==> config.mk <==
export PLATFORM = asap7
export DESIGN_NAME = vram_arbiter
export DESIGN_NICKNAME = d
export VERILOG_FILES = /design/src/rtl/vram_arbiter.sv
export SDC_FILE = /design/constraint.sdc
export NUM_CORES = 1
export LEC_CHECK = 0
export CAP_MARGIN = 5
export CORE_MARGIN = 0.75
export CORE_UTILIZATION = 60
export CORNER = BC
export DETAILED_ROUTE_END_ITERATION = 8
export DONT_BUFFER_PORTS = 1
export PLACE_DENSITY_LB_ADDON = 0.3
export SETUP_SLACK_MARGIN = 50.0
export SYNTH_ARGS = -nofsm -noshare
export SYNTH_HDL_FRONTEND = slang
export SYNTH_SLANG_ARGS = --single-unit
==> constraint.sdc <==
# times in ps, capacitances in fF
create_clock -name i_clk -period 260 [get_ports i_clk]
set_input_delay 13 -clock i_clk [delete_from_list [all_inputs] [get_ports i_clk]]
set_output_delay 13 -clock i_clk [all_outputs]
set_load 0.5 [all_outputs]
==> src/rtl/vram_arbiter.sv <==
// vram_arbiter: one single-port VRAM shared by CPU single beats and display read bursts.
// Revision 1.0
`default_nettype none

module vram_arbiter #(
  parameter int ADDR_W    = 16,
  parameter int DATA_W    = 32,
  parameter int BURST_LEN = 8
) (
  input  logic                i_clk,
  input  logic                i_rst,
  input  logic                i_cpu_valid,
  input  logic                i_cpu_we,
  input  logic [ADDR_W-1:0]   i_cpu_addr,
  input  logic [DATA_W-1:0]   i_cpu_wdata,
  input  logic [DATA_W/8-1:0] i_cpu_wstrb,
  output logic                o_cpu_ready,
  output logic                o_cpu_rvalid,
  output logic [DATA_W-1:0]   o_cpu_rdata,
  input  logic                i_disp_req,
  input  logic [ADDR_W-1:0]   i_disp_addr,
  output logic                o_disp_rvalid,
  output logic [DATA_W-1:0]   o_disp_rdata,
  output logic                o_disp_done,
  output logic                o_disp_err,
  output logic                o_mem_en,
  output logic [DATA_W/8-1:0] o_mem_we,
  output logic [ADDR_W-1:0]   o_mem_addr,
  output logic [DATA_W-1:0]   o_mem_wdata,
  input  logic [DATA_W-1:0]   i_mem_rdata
);

  localparam int                CNT_W       = $clog2(BURST_LEN);
  localparam logic [CNT_W-1:0]  C_LAST_BEAT = CNT_W'(BURST_LEN - 1);

  typedef enum logic [0:0] {
    S_IDLE = 1'b0,
    S_DISP = 1'b1
  } state_t;

  state_t              state_q;
  logic                disp_pend_q;
  logic                cpu_owed_q;
  logic [ADDR_W-1:0]   base_q;
  logic [CNT_W-1:0]    cnt_q;
  logic                cpu_rvalid_q;
  logic                disp_rvalid_q;
  logic                disp_done_q;
  logic                disp_err_q;

  logic w_idle;
  logic w_disp_rd;
  logic w_last_beat;
  logic w_cpu_acc;
  logic w_cpu_wr;
  logic w_disp_start;
  logic w_disp_take;

  // No access is issued in a cycle where reset is being sampled.
  assign w_idle       = (state_q == S_IDLE) && !i_rst;
  assign w_disp_rd    = (state_q == S_DISP) && !i_rst;
  assign w_last_beat  = w_disp_rd && (cnt_q == C_LAST_BEAT);
  assign w_cpu_acc    = w_idle && i_cpu_valid && (cpu_owed_q || !disp_pend_q);
  assign w_cpu_wr     = w_cpu_acc && i_cpu_we;
  assign w_disp_start = w_idle && disp_pend_q && !(cpu_owed_q && i_cpu_valid);
  assign w_disp_take  = i_disp_req && (state_q == S_IDLE) && !disp_pend_q;

  assign o_cpu_ready  = w_cpu_acc;
  assign o_mem_en     = w_cpu_acc || w_disp_rd;
  assign o_mem_we     = w_cpu_wr ? i_cpu_wstrb : '0;
  assign o_mem_wdata  = w_cpu_wr ? i_cpu_wdata : '0;
  assign o_mem_addr   = w_disp_rd ? (base_q + ADDR_W'(cnt_q)) :
                        w_cpu_acc ? i_cpu_addr : '0;

  assign o_cpu_rvalid  = cpu_rvalid_q;
  assign o_cpu_rdata   = cpu_rvalid_q ? i_mem_rdata : '0;
  assign o_disp_rvalid = disp_rvalid_q;
  assign o_disp_rdata  = disp_rvalid_q ? i_mem_rdata : '0;
  assign o_disp_done   = disp_done_q;
  assign o_disp_err    = disp_err_q;

  always_ff @(posedge i_clk) begin
    if (i_rst) begin
      state_q       <= S_IDLE;
      disp_pend_q   <= 1'b0;
      cpu_owed_q    <= 1'b0;
      base_q        <= '0;
      cnt_q         <= '0;
      cpu_rvalid_q  <= 1'b0;
      disp_rvalid_q <= 1'b0;
      disp_done_q   <= 1'b0;
      disp_err_q    <= 1'b0;
    end else begin
      if (w_disp_start) begin
        state_q <= S_DISP;
      end else if (w_last_beat) begin
        state_q <= S_IDLE;
      end

      if (w_disp_start) begin
        cnt_q <= '0;
      end else if (w_disp_rd) begin
        cnt_q <= cnt_q + 1'b1;
      end

      if (w_disp_take) begin
        disp_pend_q <= 1'b1;
        base_q      <= i_disp_addr;
      end else if (w_disp_start) begin
        disp_pend_q <= 1'b0;
      end

      // The owed slot lives for exactly one idle cycle: used or forfeited.
      if (w_last_beat) begin
        cpu_owed_q <= 1'b1;
      end else if (w_idle) begin
        cpu_owed_q <= 1'b0;
      end

      cpu_rvalid_q  <= w_cpu_acc && !i_cpu_we;
      disp_rvalid_q <= w_disp_rd;
      disp_done_q   <= w_last_beat;
      disp_err_q    <= i_disp_req && !w_disp_take;
    end
  end

endmodule

`default_nettype wire

==> results of run 1 <==
## flip-flops by register name, summed over array words and instances (netlist names)
| register | cells |
|---|---|
| cpu_owed_q | 1 |
| disp_pend_q | 1 |
| cnt_q | 3 |
| o_disp_err | 1 |
| o_cpu_rvalid | 1 |
| state_q | 1 |
| o_disp_rvalid | 1 |
| o_disp_done | 1 |
| base_q | 16 |
## worst max path at each step
stage	startpoint	to	slack [ps]	cells after the start
6_report	cnt_q[0]$_SDFFE_PP0P_	o_mem_addr[14]	22	6
5_1_grt	cnt_q[0]$_SDFFE_PP0P_	o_mem_addr[14]	17	6
4_1_cts	cnt_q[0]$_SDFFE_PP0P_	o_mem_addr[14]	26	6
3_5_place_dp	cnt_q[0]$_SDFFE_PP0P_	o_mem_addr[14]	57	6
3_3_place_gp	cnt_q[0]$_SDFFE_PP0P_	o_mem_addr[14]	59	6
2_1_floorplan	cnt_q[0]$_SDFFE_PP0P_	o_mem_addr[14]	65	6
## critical path: cells and delay by family (launching register included)
kind	cells	cell delay, ps
compound gates	1	17
xor+xnor	1	26
fa+ha+maj	2	47
flops	1	49
simple gates	2	46
## logic make-up (layout without fill, tap and decap cells)
group,count (synthesis),count (layout)
AO/OA/AOI/OAI,52,52
flip-flops,26,26
adder cells (fa/ha/maj),2,2
AND/OR/NAND/NOR,157,158
buffers and inverters,40,97
XOR/XNOR,6,6
## cell type report
type                    instances  area [um^2]
well taps                      52         1.52
clock inverters                 1       0.0729
inverters                      16        0.787
multi-input cells             218         21.5
fillers                       213         12.3
repair buffers                 77         6.31
clock buffers                   3        0.219
flip-flops and latches         26         7.67
## metal layers
metal | global-route usage | up-vias | part of all wire
M5 | 0.0851 | 20 | 0.10
M4 | 0.127 | 153 | 0.21
M1 | - | 1101 | -
M3 | 0.286 | 411 | 0.41
M6 | 0.0393 | 6 | 0.021
M7 | 0 | - | 0
M2 | 0.271 | 1508 | 0.25
## synthesized netlist by cell type
cell type / number
AND2x2: 66
INVx1: 15
AO32x1: 15
OR4x2: 1
AO21x1: 4
OA21x2: 1
NAND2x1: 21
OR5x1: 3
BUFx3: 3
OR2x2: 9
OR3x2: 1
OR3x4: 1
XOR2x2: 4
OR3x1: 7
XNOR2x2: 2
AND3x1: 39
OAI21x1: 8
BUFx2: 21
INVx2: 1
OA211x2: 20
OAI22x1: 1
OA222x2: 1
NAND2x2: 1
FAx1: 1
OR4x1: 5
AOI21x1: 2
DFFHQNx1: 26
MAJx2: 1
NOR2x1: 3
## per-stage QoR
step / hold slack, ps / utilization / power, uW
detailed placement: 11.8 / 0.626 / 296
finish: 0.850 / 0.756 / 401
global route: 0.112 / 0.756 / 410
global placement: 12.8 / 0.626 / 295
CTS: 2.31 / 0.746 / 392
floorplan: 18.9 / - / 291
## power groups by stage
stage | registers, uW | logic [uW] | clock network, uW
floorplan | 190 | 101 | 0
global placement | 192 | 103 | 0
detailed placement | 192 | 104 | 0
CTS | 181 | 145 | 66.5
global route | 182 | 157 | 70.9
finish | 182 | 152 | 67.1
## timing repair
action / 4_1_cts / 5_1_grt
pin swaps: 15 / 6
hold buffers: 41 / 0
cloned: 1 / 0
resized for setup: 12 / 3
setup buffers: 27 / 5
hold endpoints to repair: 25 / 0
setup endpoints to repair: 51 / 42
==> run metrics, run 1 <==
commonest cells after routing, fill and taps aside AND2x2 (66), BUFx2 (44), AND3x1 (39); clock root buffer BUFx2; worst-path cell chain NOR2x1 -> FAx1 -> MAJx2 -> OR5x1 -> XOR2x2 -> AO32x1; dpl ws approximately 57 ps; Gate power share 0.380; FF-to-FF setup slack ~75 ps; Layout Nets between 400 and 500; vias per cell 8.14; dpl cells roughly 320; synthesized instance count ~280; Seq cells post-synth 26; Chip Height roughly 9 um; Placer Congestion 0.618; ant diodes 0; drt drc 0; Worst Skew 4.13 ps; DRT iter0 DRCs 48; RSZ-0062 raised after global routing yes; Fmax ~4.2 GHz; Worst Path Arrival approximately 230 ps; layout cell share with drive strength beyond 1 0.589; hold path endpoint o_disp_rvalid$_SDFF_PP0_; peak supply drop roughly 3.6 mV; placement-stage cell area 31.6 um^2; Slowest cell on crit path DFFHQNx2; synth top area cells DFFHQNx1 (24%), AND2x2 (18%), AND3x1 (11%); first-pass GRT wire length 1530 um; total gr overflow 0; worst-case reg-to-reg path depth 6; PnR worst setup slack 21.7 ps; CP Class reg2out; Max FO, Critical Path 2; largest family of logic cells by synthesized area simple AND/OR/NAND/NOR gates; WL M2 between 200 and 300 um; Final Max Slew Viols 0; syn nets about 390; XOR/XNOR Fraction of Synth Area 0.0306; Post-DP HPWL ~760 um; drt pass-1 iters 4; sequential cell fraction of total power 0.453; P_leak around 0.028 uW; vias post-DR between 3,000 and 4,000; R2R Path End base_q[12]$_SDFFE_PP0P_; Compound-Gate Fraction of Synth Area 0.191; Max Root-Sink Buffers 2; I/O Buffers 0; Synth warnings 1; Adder-Cell Fraction of Synth Area 0.0107; Hold Path Depth 2; Crit path required time approximately 250 ps; Final Hold Fails 0; post-synth top area cell DFFHQNx1; boundary pin count approximately 230; clock network fraction of design power 0.168; post-synthesis simple-gate area fraction 0.446; Hold Path Class in2reg; initial core utilization 0.624; Yosys top cell area share 0.241; CTS tree built; Setup Viol. Count Final 0; Final period util 0.917; clock sinks 26; max incr delay on CP roughly 49 ps; worst slew pin tran between 100 and 150 ps; Slew headroom 0.549; Routed Wire Length ~1100 um; run status finished, final reports clean; post-route ant nets 0; All-Layer GR Usage 0.159; sequential share of the synthesized area 0.241; Worst setup SP type flop; Final min period approximately 240 ps; syn avg cell area between 0.1 and 0.15 um^2; sw power 131 uW; Core Area approximately 50 um^2; H-tree Lvls 1; post-DR wirelength/cell 2.75 um; row cnt 26; vias in the first global route around 2,900; Die Area around 76 um^2; unique cell type count in the Yosys netlist 29; commonest non-fill, non-tap cell in the layout AND2x2; largest net degree at the start of global routing 38; final design instance area without fill 38.1 um^2; Sum Neg Setup Slack 0 ps; Mapped Area ~31 um^2; M3 routed WL 442 um; PD cells ~11,000 mW/mm^2; Area Growth Syn to Fin 21.2%; post-route insts no fill a little under 400; CTS Buf Count 3; worst hold path startpoint i_rst; Clock Latency Late Sink about 38 ps; Internal ~270 uW; switching share of power 0.326; Die X roughly 9 um; R2R Path Start disp_pend_q$_SDFFE_PP0P_; MaxCap Viol Count 0; M4 wire length 231 um; crit end category primary output; Clock transition at path regs approximately 35 ps
(Power assumes the default switching activity.)
==> run 2, diff against run 1 <==
--- a/config.mk
+++ b/config.mk
@@ -7,7 +7,7 @@
 export LEC_CHECK = 0
 export CAP_MARGIN = 5
 export CORE_MARGIN = 0.75
-export CORE_UTILIZATION = 60
+export CORE_UTILIZATION = 57
 export CORNER = BC
 export DETAILED_ROUTE_END_ITERATION = 8
 export DONT_BUFFER_PORTS = 1
==> constraint.sdc (replaced) <==
# times in ps, capacitances in fF
create_clock -name i_clk -period 212 [get_ports i_clk]
set_input_delay 10.6 -clock i_clk [delete_from_list [all_inputs] [get_ports i_clk]]
set_output_delay 10.6 -clock i_clk [all_outputs]
set_load 0.5 [all_outputs]
==> run metrics, run 2 (synthesis gave the netlist of run 1 again) <==
vias in the first global route 2,976 (was 2,930); post-route insts no fill 404 (was 393); worst slew pin tran 75.4 ps (was 144 ps); Max FO, Critical Path 6 (was 2); crit end category primary output (unchanged); Max Root-Sink Buffers 2 (unchanged); run status complete, but fails checks (was finished, final reports clean); Setup Viol. Count Final 13 (was 0); H-tree Lvls 1 (unchanged); PnR worst setup slack -20.4 ps (was 21.7 ps); Final min period about 230 ps; row cnt 27 (was 26); vias per cell 7.84 (was 8.14); Core Area 53.9 um^2 (was 50.4 um^2); Core Util, Final 0.758 (was 0.756); initial core utilization 0.583 (was 0.624); All-Layer GR Usage 0.154 (was 0.159); dpl cells 324 (was 315); total gr overflow 0 (unchanged); DRT iter0 DRCs 82 (was 48); Fmax 4.30 GHz; dpl ws 15.8 ps (was 56.5 ps); boundary pin count 227 (unchanged); Clock Latency Late Sink 39 ps (was 38 ps); drt pass-1 iters 3 (was 4); Hold Path Depth 4 (was 2); ant diodes 0 (unchanged); Clock transition at path regs 33 ps (was 35 ps); Crit path required time 201 ps (was 247 ps); Routed Wire Length 1090 um (was 1080 um); hold_ws 1.68 ps (was 0.850 ps); Fill cells 264 (was 213); post-route ant nets 0 (unchanged); MaxCap Viol Count 0 (unchanged); largest net degree at the start of global routing 38 (unchanged); Final Hold Fails 0 (unchanged); vias post-DR 3,166 (was 3,199); Post-DP HPWL 791 um (was 764 um); Layout Nets 457 (was 448); max FFs per register 16 (unchanged); PD cells 12,700 mW/mm^2 (was 10,500 mW/mm^2); drt drc 0 (unchanged); Die X 8.93 um (was 8.74 um); layout cell share with drive strength beyond 1 0.614 (was 0.589); Die Area 79.7 um^2 (was 76.4 um^2); commonest non-fill, non-tap cell in the layout AND2x2 (unchanged); placement-stage cell area 32.3 um^2 (was 31.6 um^2); Worst Path Arrival 222 ps (was 225 ps); CTS Buf Count 3 (unchanged); violated checks negative setup slack; Hold Path Class in2reg (unchanged); Placer Congestion 0.574 (was 0.618); Worst setup SP type flop (unchanged); final design instance area without fill 40.9 um^2 (was 38.1 um^2); first-pass GRT wire length 1510 um (was 1530 um); clock root buffer BUFx2 (unchanged); CTS tree built (unchanged); Regs by FF count base_q x16, cnt_q x3 (unchanged); Slew headroom 0.764 (was 0.549); peak supply drop 3.37 mV (was 3.55 mV); RSZ-0062 raised after global routing yes (unchanged); Area Growth Syn to Fin 29.9% (was 21.2%); P_leak 0.0309 uW (was 0.0278 uW); I/O Buffers 0 (unchanged); Largest Register base_q (unchanged); Worst Skew 3.94 ps (was 4.13 ps); post-DR wirelength/cell 2.70 um (was 2.75 um); CP Class reg2out (unchanged); Final Max Slew Viols 0 (unchanged); commonest cells after routing, fill and taps aside AND2x2 (66), BUFx2 (47), AND3x1 (39) (was AND2x2 (66), BUFx2 (44), AND3x1 (39)); clock sinks 26 (unchanged); Final period util 1.10; worst-case reg-to-reg path depth 6 (unchanged); Chip Height 8.93 um (was 8.74 um)
==> run 2: critical path, stage by stage (launching register included) <==
cell and delay (ps):
DFFHQNx1 49, BUFx3 18, OA211x2 29, OR4x2 40, BUFx6f 18, OAI21x1 8
AO32x1 19
==> run 2: area by class of cell <==
type / count / area (um^2) / area share
inverters: 16 / 0.846 / 0.0207
repair buffers: 87 / 9.01 / 0.220
flip-flops and latches: 26 / 7.64 / 0.187
clock buffers: 4 / 0.335 / 0.00821
multi-input cells: 217 / 21.5 / 0.525
well taps: 54 / 1.57 / 0.0385
==> run 2: worst paths after layout <==
path | startpoint | endpoint | slack (ps)
setup / recovery | cnt_q[1]$_SDFFE_PP0P_ | o_mem_addr[11] | -20
hold reg to reg | cnt_q[2]$_SDFFE_PP0P_ | cnt_q[2]$_SDFFE_PP0P_ | 58
setup reg to reg | disp_pend_q$_SDFFE_PP0P_ | base_q[11]$_SDFFE_PP0P_ | 54
hold / removal | i_cpu_we | o_cpu_rvalid$_SDFF_PP0_ | 2
==> run 2: power by group <==
part / switching, uW / internal, uW
logic: 87.9 / 119
registers: 15.4 / 207
clock network: 57.9 / 30.8
total: 161 / 357
==> run 2: per-stage QoR <==
step / TNS, ps / power (uW)
detailed placement: 0 / 370
floorplan: 0 / 357
finish: -183 / 518
CTS: -141 / 498
global route: -249 / 531
global placement: 0 / 369
==> run 2: metal layers <==
metal  share of wire  vias up  GRT usage  wire length (um)
M1                 -     1116          -                 -
M2              0.26     1504      0.263               281
M3              0.41      387      0.276               444
M4              0.22      137      0.132               237
M5             0.093       16     0.0694               101
M6             0.023        6     0.0401                25
M7                 0        -          0                 0
==> run 2: what timing repair did <==
item	in CTS	in global routing
resized for setup	40	18
hold buffers	42	1
endpoints found under the hold margin	26	1
setup endpoints to repair	125	65
setup buffers	20	4
pin swaps	17	44
gates cloned	6	3
